File: src/rtl/arb_mux4_1.sv
`default_nettype none
// ============================================================================
// Module   : arb_mux4_1
// Brief    : 4:1 round-robin arbitrating mux with registered, tagged output
// Revision : 1.0
// ============================================================================
module arb_mux4_1 #(
    parameter int WIDTH = 3,
    parameter int CNT_W = 8
) (
    input  logic             clk,
    input  logic             rst_n,
    input  logic [WIDTH-1:0] A,
    input  logic [WIDTH-1:0] B,
    input  logic [WIDTH-1:0] C,
    input  logic [WIDTH-1:0] D,
    input  logic             A_valid,
    input  logic             B_valid,
    input  logic             C_valid,
    input  logic             D_valid,
    output logic             A_ready,
    output logic             B_ready,
    output logic             C_ready,
    output logic             D_ready,
    output logic [WIDTH-1:0] out,
    output logic [1:0]       sel,
    output logic             out_valid,
    input  logic             out_ready,
    output logic [CNT_W-1:0] xfer_cnt
);

    logic [WIDTH-1:0] r_out;
    logic [1:0]       r_sel;
    logic             r_out_valid;
    logic [1:0]       r_prio;
    logic [CNT_W-1:0] r_cnt;

    logic [3:0]       w_valid;
    logic             w_any;
    logic             w_load_en;
    logic [1:0]       w_grant;
    logic [WIDTH-1:0] w_data;

    assign w_valid   = {D_valid, C_valid, B_valid, A_valid};
    assign w_any     = |w_valid;
    assign w_load_en = !r_out_valid || out_ready;

    // Scan downwards so the channel closest to the pointer is written last and wins.
    always_comb begin
        w_grant = r_prio;
        for (int k = 3; k >= 0; k--) begin
            if (w_valid[r_prio + 2'(k)]) begin
                w_grant = r_prio + 2'(k);
            end
        end
    end

    always_comb begin
        w_data = A;
        case (w_grant)
            2'd0:    w_data = A;
            2'd1:    w_data = B;
            2'd2:    w_data = C;
            default: w_data = D;
        endcase
    end

    assign A_ready = rst_n && w_load_en && A_valid && (w_grant == 2'd0);
    assign B_ready = rst_n && w_load_en && B_valid && (w_grant == 2'd1);
    assign C_ready = rst_n && w_load_en && C_valid && (w_grant == 2'd2);
    assign D_ready = rst_n && w_load_en && D_valid && (w_grant == 2'd3);

    always_ff @(posedge clk) begin
        if (!rst_n) begin
            r_out       <= '0;
            r_sel       <= 2'b00;
            r_out_valid <= 1'b0;
            r_prio      <= 2'd0;
            r_cnt       <= '0;
        end else begin
            if (r_out_valid && out_ready) begin
                r_cnt <= r_cnt + CNT_W'(1);
            end
            if (w_load_en) begin
                if (w_any) begin
                    r_out       <= w_data;
                    r_sel       <= w_grant;
                    r_out_valid <= 1'b1;
                    r_prio      <= w_grant + 2'd1;
                end else begin
                    r_out_valid <= 1'b0;
                end
            end
        end
    end

    assign out       = r_out;
    assign sel       = r_sel;
    assign out_valid = r_out_valid;
    assign xfer_cnt  = r_cnt;

endmodule
`default_nettype wire

File: config.mk
export PLATFORM = asap7
export DESIGN_NAME = arb_mux4_1
export DESIGN_NICKNAME = d
export VERILOG_FILES = /design/src/rtl/arb_mux4_1.sv
export SDC_FILE = /design/constraint.sdc
export NUM_CORES = 1
export LEC_CHECK = 0
export BUFFER_PORTS_ARGS = -buffer_cell BUFx2_ASAP7_75t_R
export CORE_ASPECT_RATIO = 0.9
export CORE_MARGIN = 2
export CORE_UTILIZATION = 45
export CORNER = BC
export DETAILED_ROUTE_END_ITERATION = 8
export PLACE_DENSITY = 0.85
export RECOVER_POWER = 50
export SLEW_MARGIN = 20
export SYNTH_ARGS = -nofsm -noshare
export SYNTH_HDL_FRONTEND = slang
export SYNTH_SLANG_ARGS = --single-unit
File: constraint.sdc
# times in ps, capacitances in fF
create_clock -name clk -period 190 [get_ports clk]
set_clock_uncertainty 20 [all_clocks]
set_input_delay 28.5 -clock clk [delete_from_list [all_inputs] [get_ports clk]]
set_output_delay 28.5 -clock clk [all_outputs]
set_load 3 [all_outputs]
Word level (Yosys, flattened, before mapping)
Index checks and enable logic that the tools add are counted.

Register bits after elaboration: 16. Input bits: 19. Output and inout port bits: 18. Word-level logic and storage cells: 46.

$add $sub $neg: 5. $lt $le $gt $ge: 4. Eq/ne operators: 3. Multiplexer cells: 14. Reductions and logical operators: 15.

Operators by type and width (count): < comparator 2 x 3 -> 1 bit, second input constant (4); logical AND 1 bit (10); case mux 3 bit (3 select lines) (1); adder 8 x 1 -> 8 bit, second input constant (1); binary-select mux 1 bit (select 2 bit) (4); two-way mux 2 bit (4); two-way mux 1 bit (5); adder 2 x 1 -> 2 bit, second input constant (2); adder 2 bit, second input constant (2); == test 2 bit, second input constant (2); OR reduction 4 bit (1); == test 2 x 1 -> 1 bit, second input constant (1); zero test 2 bit (1); AND reduction 2 bit (1); zero test 1 bit (1); logical OR 1 bit (1).

Depth between registers and ports, before layout
Gate-level depths: netlist (run 1).

Word-level depth: 9. Mapped depth: 7. Gate-level depth less buffers: 6.

Worst setup path after synthesis (run 1)
No wires, ideal clock.

Path kind: flip-flop to flip-flop. Start point: register r_prio[1]. End point: register r_prio[1]. Arrival time: 187.0 ps. Slack: -27.1 ps. Cell stages (with the launch flop): 7. Path buffers: 0. Clock period less this slack: 217.1 ps. Cells stage by stage: DFFHQNx1 > OR3x1 > OA211x2 > NOR2x1 > NOR2x1 > OR3x1 > OA211x2.

Longest elaborated chain between the ends: 8. Elaborated cells on any way between the ends: 16. Classes of those cells: 4 x add/sub; 12 x mux.

Ends and longest elaborated chain: start, declared (line 35) `logic [1:0] r_prio;`; start signal, assigned (line 89) `r_prio <= w_grant + 2'd1;`; adder 2 bit (line 52, 53); binary-select mux 1 bit (select 2 bit) (line 52) `if (w_valid[r_prio + 2'(k)]) begin`; two-way mux 1 bit (not written as such) (line 52); two-way mux 2 bit (3 in series) (line 52); two-way mux 2 bit * (line 52); adder 2 x 1 -> 2 bit * (line 89).

Every way passes the cells marked *; elsewhere a longest branch is shown, timed or not. The select of a mux whose other input is x is not followed. A chain may end at the register's enable or synchronous reset.

Worst setup path after layout (run 1)
Start point: register r_prio[1]. End point: output port A_ready.

Longest elaborated chain between the ends: 9. Elaborated cells on any way between the ends: 17. Classes of those cells: 3 x add/sub; 12 x mux; 2 x reduce/logical.

Ends and longest elaborated chain: adder 2 bit (line 52, 53); binary-select mux 1 bit (select 2 bit) (line 52); two-way mux 1 bit (not written as such) (line 52); two-way mux 2 bit (3 in series) (line 52); two-way mux 2 bit * (line 52); zero test 2 bit * (line 68) `assign A_ready = rst_n && w_load_en && A_valid && (w_grant == 2'd0);`; logical AND 1 bit * (line 68); end, declared (line 21) `output logic A_ready,`.

Marked as above.

==> run_results.csv, run 1 <==
group,metric,value,unit
outcome,outcome,"complete, but fails checks",
outcome,violations,"setup timing",
timing,finalCritPeriodShare,131,%
global_route,grt_pass1_wl,578,µm
yosys,syn_inst,116,
timing,rsz0062_at_grt,"true",
pwr,ir_drop,0.00908,V
setup_path,critPathMaxFanout,5,
die,die_x,9.79,µm
yosys,netlist_area,13.6,µm²
yosys,synth.area.top_cells,"DFFHQNx1, AND2x2, NAND2x1",
clock_tree,cts_tree,"built",
global_route,track_usage,4.87,%
setup_path,arrival,201,ps
timing,maxSlewHeadroom,80.6,%
setup_path,r2r_cells,10,
pwr,powerDensity,18400,mW/mm²
route,vias_per_cell,5.95,
clock_tree,clock_latency,33,ps
yosys,yosysMostFrequentCell,"INVx1",
placement,gp_congestion,0.474,
route,wl,357,µm
timing,maxSlewViolCount,0,
cells_and_area,final_util,72.3,%
clock_tree,cts_buffers,3,
die,die_y,9.21,µm
clock_tree,cts_sinks,16,
yosys,synth_seq_cells,16,
timing,fmax,4.01,GHz
clock_tree,clk_path_buf_depth,2,
timing,setup_viol,9,
cells_and_area,drive_above_1_share,56.1,%
pwr,p_total,370,µW
setup_path,r2r_slack,-30,ps
yosys,ys_top_cells_by_count,"INVx1, DFFHQNx1, AND2x2, NAND2x1, AND3x1",
timing,period_minus_slack,249,ps
min_path,hold_start,"A[2]",
route,via_count,1286,
route,post_drt_wl_per_cell,1.65,µm
global_route,grt_overflow,0,
yosys,yosysWarnings,1,
yosys,seq_area_frac_synth,34.4,%
route,route.detailed.drc,0,
setup_path,criticalPathCategory,"register to output port",
yosys,synth.top_cell.area_share,34.4,%
cells_and_area,multiInputGateArea,7.98,µm²
route,drtIter0Drc,22,
yosys,ys_types,26,
route,final_antenna_net_count,0,
timing,final-hold-violation-count,0,
setup_path,cp.required,142,ps
setup_path,r2r-start,"r_prio[1]",
cells_and_area,fin_cells,216,
placement,portBuffers,36,
min_path,hp-class,"input port to register",
global_route,grt_max_degree,18,
placement,place_area,19.1,µm²
setup_path,path_cells,"BUFx3 > OR3x1 > OA211x2 > NOR2x2 > NOR2x2 > AND3x1 > BUFx3",
placement,place_hpwl,283,µm
setup_path,endpoint_kind,"output port",
yosys,synth_top_area_cell,"DFFHQNx1",
cells_and_area,ff_latch_area,4.68,µm²
min_path,holdPathEnd,"out[2]",
die,core_area,27.8,µm²
setup_path,max_stage_delay,41,ps
route,first_pass_iters,2,
die,rows,18,
clock_tree,cts_max_level,1,
die,ios,37,
cells_and_area,nNetsFinal,200,
timing,fin_ws,-59.5,ps
clock_tree,clkTransAtPathRegs,22,ps
timing,tightest_slew,62.0,ps
flow_run,maxCapViolCount,0,
yosys,synth_fp_nets,135,
pwr,leakage,13.4,nW
timing,whs,3.44,ps
setup_path,start_kind,"register",
cells_and_area,areaGrowthSynthToFinish,48.2,%
placement,placed_cells,208,
cells_and_area,antenna_cells,0,
yosys,synth_top_flop_cell,"DFFHQNx1",
cells_and_area,stdcell_area,20.1,µm²
clock_tree,root_buffer,"BUFx2",
setup_path,worst_path_max_delay_cell,"DFFHQNx1",
cells_and_area,fill_cells,133,
yosys,synth-async-reset-ratio,0,%
min_path,hold_depth,3,
setup_path,r2r_end,"out[2]",
die,initial_core_util,48.8,%
global_route,grt_pass1_vias,1180,
yosys,syn_area_per_cell,0.117,µm²
die,die-area,90.2,µm²
-- flip-flops by register name (all words and copies together) (netlist names) --
| register | flops |
|---|---|
| out | 3 |
| sel | 2 |
| r_prio | 2 |
| xfer_cnt | 8 |
| out_valid | 1 |
-- critical path: cells and delay by family (launching register included) --
family          cells  cell delay, ps
simple gates        4              63
buf+inv             2              32
compound gates      1              30
flops               1              41
-- where the power goes --
| part | total [mW] | switching, mW | internal, mW |
|---|---|---|---|
| clock network | 0.0772 | 0.0431 | 0.0341 |
| logic | 0.149 | 0.0674 | 0.0819 |
| registers | 0.144 | 0.00468 | 0.139 |
-- stage by stage --
step                      TNS, ps  worst slack [ps]
final                        -349             -59.5
after global routing         -364             -62.4
after CTS                    -314             -59.5
after detailed placement     -248             -36.2
after global placement       -225             -33.6
after floorplan              -144             -21.0
-- what timing repair did --
item                                   CTS  global route
hold buffers                             0             0
endpoints found under the hold margin    0             0
pin swaps                                7             6
setup endpoints to repair                8             9
setup buffers                            4             2
gates resized for setup                  8             3
-- how the worst max path moves through the flow --
stage / endpoint / cells after the start / start
2_1_floorplan: r_prio[1] / 7 / r_prio[1]
3_3_place_gp: B_ready / 7 / A_valid
3_5_place_dp: B_ready / 7 / A_valid
4_1_cts: A_ready / 8 / r_prio[1]
5_1_grt: A_ready / 7 / r_prio[1]
6_report: A_ready / 7 / r_prio[1]
-- kinds of logic (layout without fill, tap and decap cells) --
kind of cell | Yosys count | in the layout | synth area share (%)
AO/OA/AOI/OAI | 25 | 25 | 21.2
flip-flops | 16 | 16 | 34.4
XOR/XNOR | 1 | 1 | 1.29
buffers and inverters | 22 | 86 | 8.27
AND/OR/NAND/NOR | 52 | 52 | 34.9
-- per-layer routing --
| metal | wire [µm] | vias up | track usage, % |
|---|---|---|---|
| M1 | - | 519 | - |
| M2 | 131 | 655 | 9.72 |
| M3 | 174 | 86 | 9.87 |
| M4 | 32 | 26 | 1.94 |
| M5 | 19 | 0 | 2.12 |
| M6 | 0 | 0 | 0 |
| M7 | 0 | - | 0 |
-- layout by cell type, fill, tap and decap left out, drive strengths merged --
cell type and n:
OR2 4, AND2 13, DFFHQN 16, OR3 6
XNOR2 1, OAI21 1, OA21 4, OR4 1
NAND2 11, AO21 6, AO32 2, OA211 6
AO22 1, INV 19, AOI221 1, BUF 67
AND4 2, AND3 9, NOR2 5, AO221 3
OR5 1, AOI21 1
-- area by class of cell --
type                            count  share of cell area [%]
Timing Repair Buffer               63                    26.1
Multi-Input combinational cell     78                    39.6
Sequential cell                    16                    23.3
Clock buffer                        4                    1.67
Inverter                           19                    4.13
Tap cell                           36                    5.22
(Power assumes the default switching activity.)
==> run 2: changes to the inputs <==
- MAX_ROUTING_LAYER: unset -> M5
==> run 2 against run 1 <==
  * The flow still finishes with violations (setup timing)
  * Sequential power hardly changed
  * Wire length rose by 1.1%
  * Global-route usage increased by 1.3 points
  * Worst setup slack got worse by 0.69 ps
  * First-iteration DRC count increased by 130%
  * Worst hold slack lost 0.062 ps
  * Register-to-register slack improved by 4 ps
  * Critical path depth fell by 1
  * Highest routed layer unchanged
==> run_results.csv, run 2 (same netlist as run 1, synthesis figures left out) <==
group,metric,value,unit
outcome,outcome,"complete, but fails checks",
outcome,violations,"setup timing",
timing,maxSlewViolCount,0,
pwr,clockPowerShare,20.8,%
placement,pre_cts_slack,-37.3,ps
setup_path,start_kind,"register",
timing,final-hold-violation-count,0,
die,ios,37,
pwr,ir_drop,0.00866,V
cells_and_area,drive_above_1_share,56.1,%
setup_path,endpoint_kind,"output port",
pwr,p_int,254,µW
route,drt-m2-wl,129,µm
cells_and_area,nNetsFinal,200,
timing,finalCritPeriodShare,132,%
die,die-area,90.2,µm²
timing,setup_viol,8,
setup_path,worst_path_max_delay_cell,"DFFHQNx1",
pwr,combPwrFrac,40.2,%
cells_and_area,multiInputGateArea,7.98,µm²
clock_tree,clkTransAtPathRegs,23,ps
clock_tree,cts_max_level,1,
cells_and_area,final_cell_mix,"BUFx2, BUFx3, INVx1",
route,drtIter0Drc,50,
route,wl,361,µm
flow_run,maxCapViolCount,0,
setup_path,cp.required,142,ps
global_route,track_usage,6.17,%
clock_tree,clock_latency,33,ps
timing,fmax,4.00,GHz
pwr,powerDensity,18400,mW/mm²
timing,period_minus_slack,250,ps
pwr,leakage,13.3,nW
global_route,grt_pass1_wl,557,µm
clock_tree,clk_path_buf_depth,2,
cells_and_area,largest_reg_flops,8,
cells_and_area,layout_commonest_cell,"BUFx2",
timing,fin_ws,-60.2,ps
die,rows,18,
setup_path,arrival,202,ps
die,core_area,27.8,µm²
placement,gp_congestion,0.522,
setup_path,r2r_slack,-26,ps
global_route,grt_max_degree,18,
setup_path,max_stage_delay,40,ps
global_route,grt_pass1_vias,1191,
route,route.detailed.drc,0,
clock_tree,hold_buffers,0,
die,die_x,9.79,µm
route,vias_per_cell,5.78,
route,via_count,1248,
cells_and_area,areaGrowthSynthToFinish,47.8,%
die,die_y,9.21,µm
route,post_drt_wl_per_cell,1.67,µm
timing,rsz0062_at_grt,"true",
setup_path,critPathMaxFanout,6,
global_route,grt_overflow,0,
clock_tree,cts_sinks,16,
setup_path,path_cells,"BUFx3 > OR3x1 > OA211x2 > NOR2x2 > AND4x2 > BUFx6f",
cells_and_area,fin_cells,216,
clock_tree,cts_buffers,3,
pwr,p_sw_share,31.1,%
die,initial_core_util,48.8,%
cells_and_area,antenna_cells,0,
timing,tightest_slew,65.2,ps
route,final_antenna_net_count,0,
pwr,switching_power,115,µW
route,route.m3.wl,179,µm
cells_and_area,fill_cells,142,
setup_path,criticalPathCategory,"register to output port",
placement,place_hpwl,289,µm
placement,portBuffers,36,
cells_and_area,ff_latch_area,4.68,µm²
min_path,hp-class,"input port to register",
placement,placed_cells,208,
route,first_pass_iters,3,
clock_tree,root_buffer,"BUFx2",
pwr,seqPwrFrac,38.9,%
timing,maxSlewHeadroom,79.6,%
clock_tree,cts_tree,"built",
route,wl_m4,31,µm
[run 2: final cells by class]
class | count | share of cell area (%)
flip-flops and latches | 16 | 23.3
well taps | 36 | 5.23
repair buffers | 63 | 25.9
clock buffers | 4 | 1.67
inverters | 19 | 4.14
multi-input cells | 78 | 39.8
[run 2: worst paths after layout]
kind               startpoint     endpoint  cells past startpoint
setup / recovery    r_prio[1]      C_ready                      6
setup reg to reg    r_prio[1]       out[0]                      8
hold / removal           A[2]       out[2]                      3
hold reg to reg   xfer_cnt[6]  xfer_cnt[6]                      2
[run 2: per-stage QoR]
step,hold slack (ps),total power [mW],cell area (µm²),util (%),TNS (ps)
after floorplan,20.2,0.236,13.7,-,-144
after global placement,27.1,0.281,19.1,68.7,-226
after detailed placement,27.6,0.283,19.1,68.7,-260
after CTS,2.17,0.366,20.0,71.9,-339
after global routing,1.91,0.378,20.1,72.1,-375
final,3.37,0.369,20.1,72.1,-334
[run 2: routing by layer]
metal / share of wire, % / vias up / global-route usage, %
M1: - / 519 / -
M2: 36 / 631 / 8.64
M3: 50 / 70 / 9.90
M4: 8.6 / 28 / 2.16
M5: 5.8 / 0 / 2.34
M6: 0 / 0 / -
M7: 0 / - / -
[run 2: repair_timing]
item | in CTS | in global routing
pin swaps | 7 | 8
setup buffers | 3 | 3
resized for setup | 8 | 1
endpoints found under the setup margin | 8 | 10
[run 2: power by group through the flow]
stage	clock, mW	sequential (mW)	combinational [mW]
after global routing	0.0807	0.144	0.154
after detailed placement	0	0.149	0.134
after floorplan	0	0.152	0.0839
after CTS	0.0766	0.144	0.145
after global placement	0	0.149	0.133
final	0.0769	0.144	0.148
[run 2: worst max-delay path, delay by kind of cell (launching register included)]
| family | cells | cell delay, ps |
|---|---|---|
| and+or+nand+nor | 3 | 66 |
| DFF | 1 | 40 |
| buffers and inverters | 2 | 32 |
| AOI/OAI and AO/OA | 1 | 30 |
==> run 3: changes to the inputs <==
- ABC_AREA: unset -> 1
- PLACE_DENSITY: 0.85 -> 0.82
==> run 3 against run 2 <==
  * The flow still finishes with violations (setup timing)
  * Flip-flop and latch count stayed put
  * Worst hold slack worse by 2.4 ps
  * Sequential power is 33% higher
==> run_results.csv, run 3 <==
group,metric,value,unit
cells_and_area,fill_cells,205,
pwr,p_sw_share,45.4,%
timing,maxSlewHeadroom,86.2,%
global_route,grt_pass1_wl,694,µm
cells_and_area,drive_above_1_share,53.8,%
yosys,ys_top_cells_by_count,"INVx1, NAND2x1, DFFHQNx1, AOI21x1, NOR2x1",
pwr,combPwrFrac,78.4,%
yosys,ys_types,24,
setup_path,critPathMaxFanout,5,
setup_path,start_kind,"register",
die,initial_core_util,48.9,%
cells_and_area,stdcell_area,27.5,µm²
min_path,hp-class,"input port to register",
setup_path,r2r_slack,-69,ps
setup_path,startpoint,"r_prio[0]",
timing,final-hold-violation-count,0,
clock_tree,root_buffer,"BUFx2",
timing,tightest_slew,44.1,ps
cells_and_area,ff_latch_area,4.67,µm²
yosys,yosysWarnings,1,
die,core_area,38.0,µm²
pwr,leakage,19.1,nW
clock_tree,clock_latency,33,ps
timing,fin_ws,-103,ps
clock_tree,cts_buffers,3,
die,ios,37,
route,route.detailed.drc,0,
cells_and_area,layout_commonest_cell,"BUFx2",
global_route,track_usage,6.44,%
cells_and_area,antenna_cells,0,
yosys,netlist_area,18.6,µm²
die,die_y,10.1,µm
cells_and_area,largest_reg_flops,8,
route,post_drt_wl_per_cell,1.49,µm
setup_path,endpoint_kind,"output port",
yosys,seq_area_frac_synth,25.1,%
clock_tree,clk_path_buf_depth,2,
yosys,synth_top_flop_cell,"DFFHQNx1",
yosys,synth_seq_cells,16,
global_route,grt_overflow,0,
placement,place_area,25.2,µm²
timing,finalCritPeriodShare,154,%
die,die-area,109,µm²
route,vias_per_cell,5.72,
route,wl,435,µm
yosys,synth.top_cell.area_share,25.1,%
outcome,violations,"setup timing",
pwr,switching_power,563,µW
pwr,seqPwrFrac,15.4,%
outcome,outcome,"complete, but fails checks",
setup_path,r2r-start,"r_prio[0]",
setup_path,arrival,244,ps
setup_path,r2r_end,"out[0]",
clock_tree,cts_max_level,1,
placement,pre_cts_slack,-65.5,ps
global_route,grt_pass1_vias,1526,
yosys,synth.area.top_cells,"DFFHQNx1, NAND2x1, AOI21x1",
setup_path,cp.required,142,ps
pwr,ir_drop,0.0101,V
timing,fmax,3.42,GHz
pwr,powerDensity,45200,mW/mm²
pwr,p_int,678,µW
placement,place_hpwl,337,µm
cells_and_area,final_util,72.3,%
clock_tree,clkTransAtPathRegs,21,ps
die,die_x,10.8,µm
global_route,grt_max_degree,10,
pwr,clockPowerShare,6.1,%
timing,rsz0062_at_grt,"true",
yosys,synth_top_area_cell,"DFFHQNx1",
clock_tree,cts_sinks,16,
setup_path,r2r_cells,14,
timing,maxSlewViolCount,0,
timing,setup_viol,14,
timing,period_minus_slack,293,ps
placement,portBuffers,36,
route,first_pass_iters,1,
yosys,syn_inst,166,
clock_tree,cts_tree,"built",
die,rows,21,
cells_and_area,areaGrowthSynthToFinish,47.8,%
setup_path,endpoint,"B_ready",
placement,gp_congestion,0.559,
yosys,syn_area_per_cell,0.112,µm²
cells_and_area,final_cell_mix,"BUFx2, BUFx3, INVx1",
route,drtIter0Drc,0,
route,final_antenna_net_count,0,
timing,whs,0.929,ps
yosys,synth_fp_nets,185,
route,via_count,1664,
cells_and_area,multiInputGateArea,12.7,µm²
cells_and_area,nNetsFinal,269,
setup_path,criticalPathCategory,"register to output port",
yosys,synth-async-reset-ratio,0,%
flow_run,maxCapViolCount,0,
timing,fin_tns_setup,-818,ps
[run 3: how the worst min path moves through the flow]
| stage | startpoint | end | slack [ps] | cells past startpoint |
|---|---|---|---|---|
| 2_1_floorplan | D[1] | out[1] | 13 | 2 |
| 3_3_place_gp | xfer_cnt[3] | xfer_cnt[3] | 25 | 2 |
| 4_1_cts | C[0] | out[0] | 0.1 | 4 |
| 3_5_place_dp | out[0] | out[0] | 25 | 2 |
| 6_report | D[1] | out[1] | 0.9 | 4 |
| 5_1_grt | D[1] | out[1] | 0.007 | 4 |
[run 3: final cells by class]
class / count / area share, %
multi-input cells: 116 / 46.2
repair buffers: 83 / 26.1
flip-flops and latches: 16 / 17.0
inverters: 30 / 5.05
well taps: 42 / 4.46
clock buffers: 4 / 1.22
[run 3: kinds of logic (layout without fill, tap and decap cells)]
group           Yosys count  count (layout)  synth area share [%]
simple gates             76              76                  40.2
compound gates           38              38                  22.4
buf+inv                  34             117                  10.5
flops                    16              16                  25.1
xor+xnor                  2               2                  1.73
[run 3: layer usage]
| layer | GRT usage, % | part of all wire, % | vias to the layer above | routed length, µm |
|---|---|---|---|---|
| M3 | 9.27 | 46 | 85 | 198 |
| M1 | - | - | 685 | - |
| M2 | 10.6 | 39 | 871 | 169 |
| M7 | - | 0 | - | 0 |
| M6 | - | 0 | 0 | 0 |
| M4 | 2.95 | 11 | 23 | 48 |
| M5 | 1.40 | 4.1 | 0 | 18 |
[run 3: metrics by stage]
step | power (mW) | std cells
floorplan | 0.835 | 166
global placement | 1.07 | 272
detailed placement | 1.07 | 272
CTS | 1.23 | 287
global route | 1.29 | 291
finish | 1.24 | 291
[run 3: critical path: stages, from the launching register on]
cell and delay [ps]:
DFFHQNx1 44, BUFx3 21, NAND2x1 13, OAI21x1 14, NAND2x2 12, AND2x2 17, OAI21x1 12, NAND2x2 18
INVx2 9, AOI21x1 12, AND3x2 23, BUFx6f 13
[run 3: timing repair]
action / CTS / global route
hold buffers: 5 / 3
hold endpoints to repair: 9 / 3
gates resized for setup: 16 / 1
pin swaps: 28 / 19
cloned: 1 / 0
endpoints found under the setup margin: 15 / 15
setup buffers: 8 / 6
[run 3: power groups by stage]
stage | clock (mW) | sequential, mW | combinational (mW)
final | 0.0761 | 0.191 | 0.973
after global routing | 0.0823 | 0.192 | 1.01
after CTS | 0.0767 | 0.191 | 0.966
after detailed placement | 0 | 0.195 | 0.878
after global placement | 0 | 0.196 | 0.872
after floorplan | 0 | 0.190 | 0.645
